## src/rtl/pipe_pkg.sv

```systemverilog
// rtl/pipe_pkg.sv - shared types and constants for pipeline stage registers
package pipe_pkg;

    typedef enum logic [1:0] {
        ST_EMPTY,
        ST_BUSY,
        ST_FULL
    } pipe_state_e;

    localparam logic [31:0] RV_NOP = 32'h0000_0013;

    typedef struct packed {
        logic [31:0] pc;
        logic [31:0] instr;
    } if_id_t;

endpackage

```

## src/rtl/sat_counter.sv

```systemverilog
// rtl/sat_counter.sv - saturating event counter, cleared only by reset
module sat_counter #(
    parameter int W = 16
) (
    input  logic         clk,
    input  logic         reset,
    input  logic         inc,
    output logic [W-1:0] count
);

    logic [W-1:0] r_count;

    // Count up on inc and stick at all-ones instead of wrapping
    always_ff @(posedge clk or posedge reset) begin
        if (reset) begin
            r_count <= '0;
        end else if (inc && (r_count != '1)) begin
            r_count <= r_count + W'(1);
        end
    end

    assign count = r_count;

endmodule

```

## src/rtl/pipe_skid_stage.sv

```systemverilog
// rtl/pipe_skid_stage.sv - valid/ready pipeline register with 2-entry skid buffer
module pipe_skid_stage
    import pipe_pkg::*;
#(
    parameter int                DATA_W    = 64,
    parameter logic [DATA_W-1:0] FLUSH_VAL = '0,
    parameter int                CNT_W     = 16
) (
    input  logic              clk,
    input  logic              reset,
    input  logic              flush,
    input  logic              in_valid,
    output logic              in_ready,
    input  logic [DATA_W-1:0] in_data,
    output logic              out_valid,
    input  logic              out_ready,
    output logic [DATA_W-1:0] out_data,
    output logic [1:0]        occupancy,
    output logic [CNT_W-1:0]  bubble_cnt
);

    pipe_state_e       r_state;
    pipe_state_e       w_state_nxt;
    logic [DATA_W-1:0] r_main;
    logic [DATA_W-1:0] r_skid;
    logic [DATA_W-1:0] w_main_nxt;
    logic [DATA_W-1:0] w_skid_nxt;
    logic              r_in_ready;
    logic              w_out_valid;
    logic              w_in_fire;
    logic              w_out_fire;
    logic              w_bubble;

    // Handshakes only look at flops on our side, so no in_* <-> out_* comb path exists
    assign w_out_valid = (r_state != ST_EMPTY);
    assign w_in_fire   = in_valid & r_in_ready;
    assign w_out_fire  = w_out_valid & out_ready;
    assign w_bubble    = out_ready & ~w_out_valid;

    // Next-state and data-register selection; flush overrides every transition
    always_comb begin
        w_state_nxt = r_state;
        w_main_nxt  = r_main;
        w_skid_nxt  = r_skid;
        if (flush) begin
            w_state_nxt = ST_EMPTY;
            w_main_nxt  = FLUSH_VAL;
            w_skid_nxt  = FLUSH_VAL;
        end else begin
            case (r_state)
                ST_EMPTY: begin
                    if (w_in_fire) begin
                        w_main_nxt  = in_data;
                        w_state_nxt = ST_BUSY;
                    end
                end
                ST_BUSY: begin
                    if (w_in_fire && w_out_fire) begin
                        w_main_nxt = in_data;
                    end else if (w_in_fire) begin
                        w_skid_nxt  = in_data;
                        w_state_nxt = ST_FULL;
                    end else if (w_out_fire) begin
                        // main keeps its stale payload; out_valid masks it
                        w_state_nxt = ST_EMPTY;
                    end
                end
                ST_FULL: begin
                    // in_ready is low here, so only the drain side can move
                    if (w_out_fire) begin
                        w_main_nxt  = r_skid;
                        w_state_nxt = ST_BUSY;
                    end
                end
                default: begin
                    w_state_nxt = ST_EMPTY;
                end
            endcase
        end
    end

    // State, payload registers and the registered in_ready
    always_ff @(posedge clk or posedge reset) begin
        if (reset) begin
            r_state    <= ST_EMPTY;
            r_main     <= FLUSH_VAL;
            r_skid     <= FLUSH_VAL;
            r_in_ready <= 1'b1;
        end else begin
            r_state    <= w_state_nxt;
            r_main     <= w_main_nxt;
            r_skid     <= w_skid_nxt;
            r_in_ready <= (w_state_nxt != ST_FULL);
        end
    end

    // Occupancy decode from the state register
    always_comb begin
        occupancy = 2'd0;
        case (r_state)
            ST_BUSY: occupancy = 2'd1;
            ST_FULL: occupancy = 2'd2;
            default: occupancy = 2'd0;
        endcase
    end

    sat_counter #(
        .W(CNT_W)
    ) u_bubble_cnt (
        .clk  (clk),
        .reset(reset),
        .inc  (w_bubble),
        .count(bubble_cnt)
    );

    assign in_ready  = r_in_ready;
    assign out_valid = w_out_valid;
    assign out_data  = r_main;

endmodule
```

## config.mk

```make
export PLATFORM = asap7
export DESIGN_NAME = pipe_skid_stage
export DESIGN_NICKNAME = d
export VERILOG_FILES = /design/src/rtl/pipe_pkg.sv /design/src/rtl/sat_counter.sv /design/src/rtl/pipe_skid_stage.sv
export SDC_FILE = /design/constraint.sdc
export NUM_CORES = 1
export LEC_CHECK = 0
export BUFFER_PORTS_ARGS = -buffer_cell BUFx2_ASAP7_75t_R
export CORE_MARGIN = 2
export CORE_UTILIZATION = 57
export CORNER = TC
export DETAILED_ROUTE_END_ITERATION = 8
export HOLD_SLACK_MARGIN = 5.0
export PLACE_DENSITY_LB_ADDON = 0.1
export SYNTH_ARGS = -nofsm -noshare
export SYNTH_HDL_FRONTEND = slang
export SYNTH_SLANG_ARGS = --single-unit
export TNS_END_PERCENT = 50
```

## constraint.sdc

```tcl
# times in ps, capacitances in fF
create_clock -name clk -period 790 [get_ports clk]
set_clock_uncertainty 5 [all_clocks]
set_input_delay 79 -clock clk [delete_from_list [all_inputs] [get_ports clk]]
set_output_delay 79 -clock clk [all_outputs]
set_load 5 [all_outputs]
```

# After elaboration in Yosys (flattened, before gate mapping)

Index checks and enable logic that the tools add are counted.

Logic and storage cells: 43
Output and inout port bits: 84
Input port bits: 69
Bits in registers: 147

Mux-type cells: 16
Bitwise logic cells: 4
Equality and inequality tests: 8
Reduce and logical (&&, ||, !) cells: 9
Add/subtract/negate cells: 1

Operators by type and width:

| operator                                                              | count |
|---|---|
| 64-bit two-way mux                                                    | 7 |
| 64-bit case mux with 3 select lines                                   | 1 |
| 16-bit by 1-bit adder with 16-bit output, second input constant       | 1 |
| 16-bit != test, second input constant                                 | 1 |
| 2-bit two-way mux                                                     | 6 |
| 3-bit != test, second input constant                                  | 3 |
| 2-bit case mux with 3 select lines                                    | 1 |
| 2-bit nonzero test                                                    | 3 |
| 2-bit != test, second input constant                                  | 2 |
| 2-bit case mux with 2 select lines                                    | 1 |
| 4-bit AND reduction                                                   | 1 |
| 4-bit nonzero test                                                    | 1 |
| 1-bit AND                                                             | 3 |
| 3-bit AND reduction                                                   | 1 |
| 2-bit by 1-bit equality test with 1-bit output, second input constant | 1 |
| 2-bit equality test, second input constant                            | 1 |
| 1-bit logical AND                                                     | 2 |
| 2-bit logical NOT                                                     | 1 |
| 1-bit inverter                                                        | 1 |

# Depth between registers and ports, before layout

Depth in word-level cells: 8
Depth in mapped cells: 7
Depth with buffers taken out: 4

# By module

Synthesis repeated with hierarchy kept, for this count alone.

Cell total of the unflattened synthesis: 766
Area, all modules: 116.217 um^2

Modules (own cells, without submodules):

| module          | cells an instance | sequential area each (um^2) | area each (um^2) | instances |
|---|---|---|---|---|
| pipe_skid_stage | 675               | 49.659                      | 102.979          | 1 |
| sat_counter     | 91                | 6.065                       | 13.239           | 1 |

# Least setup slack after synthesis

Ideal clock, no wire load.

Path type: register -> output
From: register r_state[0]
To: output port occupancy[0]
Required time: 706.0 ps
Setup slack: 491.2 ps
Path buffers: 2
Cell stages (with the launch flop): 5
Arrival time: 214.8 ps
Cells stage by stage: DFFASRHQNx1 INVx1 BUFx2 BUFx2 AND2x2

Cells in the longest elaborated chain, start to end: 2
Elaborated cells on any way between the ends: 3
Those cells by class: 2 x eq/ne; 1 x mux

RTL lines:

| item                                                                                  | line                   | source |
|---|---|---|
| start: declaration                                                                    | pipe_skid_stage.sv:22  | `pipe_state_e r_state;` |
| start signal: assignment                                                              | pipe_skid_stage.sv:90  | `r_state <= w_state_nxt;` |
| 2-bit equality test or 2-bit by 1-bit equality test with 1-bit output (tied branches) | pipe_skid_stage.sv:100 | `case (r_state)` |
| 2-bit case mux with 2 select lines (*)                                                | pipe_skid_stage.sv:100 |  |
| end: declaration                                                                      | pipe_skid_stage.sv:18  | `output logic [1:0] occupancy,` |

Mark *: on every way between the ends. The rest lies on a longest branch, timed or not.

# Final worst setup path

Same ends and word-level chain as after synthesis.

==> metrics.csv <==
metric,value,unit
status,completed,
cts.reportedPaths.clkPinSlew,16,ps
grt_first_pass_wirelength,3950,µm
cp_top_family,buffers and inverters,
p_int,322,µW
root_buffer,BUFx4,
fp.coreArea,193,µm²
critPathCaptureType,output pin,
post-place-ws,314,ps
synth_top_area_share,49.4,%
rsz0062_at_grt,no,
finalSetupTns,0,ps
die_x,18.1,µm
placed_area,128,µm²
grt_pass1_vias,7530,
drt_iter0_markers,364,
pwr-share-comb,24.5,%
min_period,557,ps
yosysSeqAreaShare,49.4,%
avgSynthCellArea,0.149,µm²
ys_seq_elements,147,
via_per_inst,7.49,
hold_depth,2,
drv_slew,0,
crit_path_max_fanout,78,
finalSetupViolations,0,
drive_above_1_share,20.9,%
max_stage_delay,125,ps
switching_power,182,µW
p_sw_share,36.2,%
async_reset_ff_share,100,%
grt_overflow_total,0,
path_buf_inv,3,
clock_sinks,147,
slew_headroom,22.5,%
fp.dieArea,326,µm²
dieHeight,18.1,µm
final_hold_viol_count,0,
multiInputGateArea,44.4,µm²
cts_hold_buffers,0,
rows,51,
crit_chain,INVx3 > BUFx3 > AND2x2 > BUFx2,
min_from,in_data[18],
cts_made_buffers,17,
grt_max_degree,94,
cts_buffer_depth,2,
cp.required,706,ps
cts_resized,0,
worst_slack,233,ps
leakagePower,0.0851,µW
crit_start,r_state[0],
cp.depth,4,
ys.flop_type,DFFASRHQNx1,
peakVddDrop,0.00165,V
worst_pin_slew,248,ps
ios,153,
critical_path_arrival,473,ps
yosysWarnings,1,
track_usage,9.23,%
area_growth_syn_to_layout,18.3,%
cts_max_level,4,
gp_congestion,0.538,
ant_nets,0,
final_common_cell,BUFx2,
cap_violations,0,
worstReg2RegStart,r_state[1],
clkPwrFrac,40.4,%
first_pass_iters,5,
port_buffers,152,
vias,8407,
dpl.hpwl,1620,µm
finalNetCount,1078,
drc,0,
clk_latency,85,ps
start_util,58.5,%
cts_setup_buffers,0,
seqPwrFrac,35.0,%
layout_common_cells,"BUFx2 (155), INVx1 (150), DFFASRHQNx1 (147), TIEHIx1 (147), OAI21x1 (129)",
final_cells,1123,
num-fill-cells,1053,
syn-instance-count,759,
p_per_area,3780,mW/mm²
ff2ff_path_depth,6,
synth_cell_types,28,
stdcell_area,133,µm²
synth_largest_area_cell,DFFASRHQNx1,
seqCellArea,55.7,µm²
wl_per_cell,2.22,µm
period_share,70.5,%
cp_slowest_cell,BUFx3,
cts_tree,built,
hp-class,primary input to register,
syn_area,113,µm²
critPathKind,register to output pin,
fmax,1.80,GHz
wl,2500,µm
ys_top_cells_by_area,"DFFASRHQNx1 (49%), OAI21x1 (13%), AO221x1 (8.3%), AO32x1 (6.6%), INVx1 (5.9%)",
dp.cells,1092,
crit_path_start_kind,register,
antenna_cells,0,
-- Yosys cell counts (2+ instances only) --
cell type and instances:
AO21x1 2, OR4x1 6, NOR2x1 6, DFFASRHQNx1 147, XNOR2x2 6, OA21x2 5, AO221x1 64, AO32x1 64
AND2x2 3, AND4x1 3, OR2x2 2, XNOR2x1 3, OAI21x1 129, NAND2x1 4, OR3x1 70, BUFx2 62
OR5x1 4, BUFx3 14, NAND3x1 2, INVx1 152, AOI21x1 4
-- power by group through the flow --
| stage | registers, µW | clock network (µW) | logic [µW] |
|---|---|---|---|
| global placement | 180 | 0 | 123 |
| finish | 177 | 204 | 124 |
| detailed placement | 180 | 0 | 124 |
| floorplan | 178 | 0 | 95.4 |
| CTS | 177 | 206 | 124 |
| global route | 178 | 213 | 130 |
-- path summary, 6_finish.rpt --
check                          endpoint  slack, ps
min in group asynchronous  out_data[28]         16
max                        occupancy[0]        233
min reg2reg                out_data[18]         51
max in group asynchronous      in_ready        597
min                          r_skid[18]         14
max reg2reg                out_data[16]        307
-- flip-flops by register name, summed over array words and instances (netlist names) --
register	cells
in_ready	1
out_data	64
r_skid	64
r_state	2
u_bubble_cnt.count	16
-- metal layers --
metal	GRT usage (%)	part of all wire, %	wire (µm)	up-vias
M1	-	-	-	3040
M5	3.77	5.8	145	0
M6	0	0	0	0
M2	20.2	33	822	4599
M7	0	0	0	-
M4	3.62	13	336	113
M3	17.9	48	1190	655
-- kinds of logic (layout without fill, tap and decap cells) --
| family | after synthesis | in the layout | synth area share, % |
|---|---|---|---|
| flops | 147 | 147 | 49.4 |
| xor+xnor | 9 | 9 | 1.32 |
| simple gates | 105 | 105 | 8.81 |
| other cells | 1 | 147 | 0.0388 |
| compound gates | 268 | 268 | 29.3 |
| buf+inv | 229 | 345 | 11.1 |
-- worst reg2reg max path, stage by stage, from the launching register on --
cell         delay [ps]
DFFASRHQNx1          63
BUFx3                86
INVx1                51
OR4x1                55
NAND3x2              98
BUFx3                88
OAI21x1              30
-- per-stage QoR --
stage	hold slack (ps)	util, %	total power [µW]
2_1_floorplan	49.8	-	273
3_3_place_gp	51.5	66.6	303
3_5_place_dp	51.4	66.6	304
4_1_cts	13.2	69.3	507
5_1_grt	9.70	69.3	520
6_report	14.0	69.3	504
-- cell type report --
cell class,count,share of cell area [%]
Sequential cell,147,41.8
Multi-Input combinational cell,382,33.3
Tie cell,147,4.82
Clock buffer,25,3.41
Tap cell,102,2.23
Inverter,152,5.04
Timing Repair Buffer,162,9.05
Clock inverter,6,0.383
(Power assumes the default switching activity.)
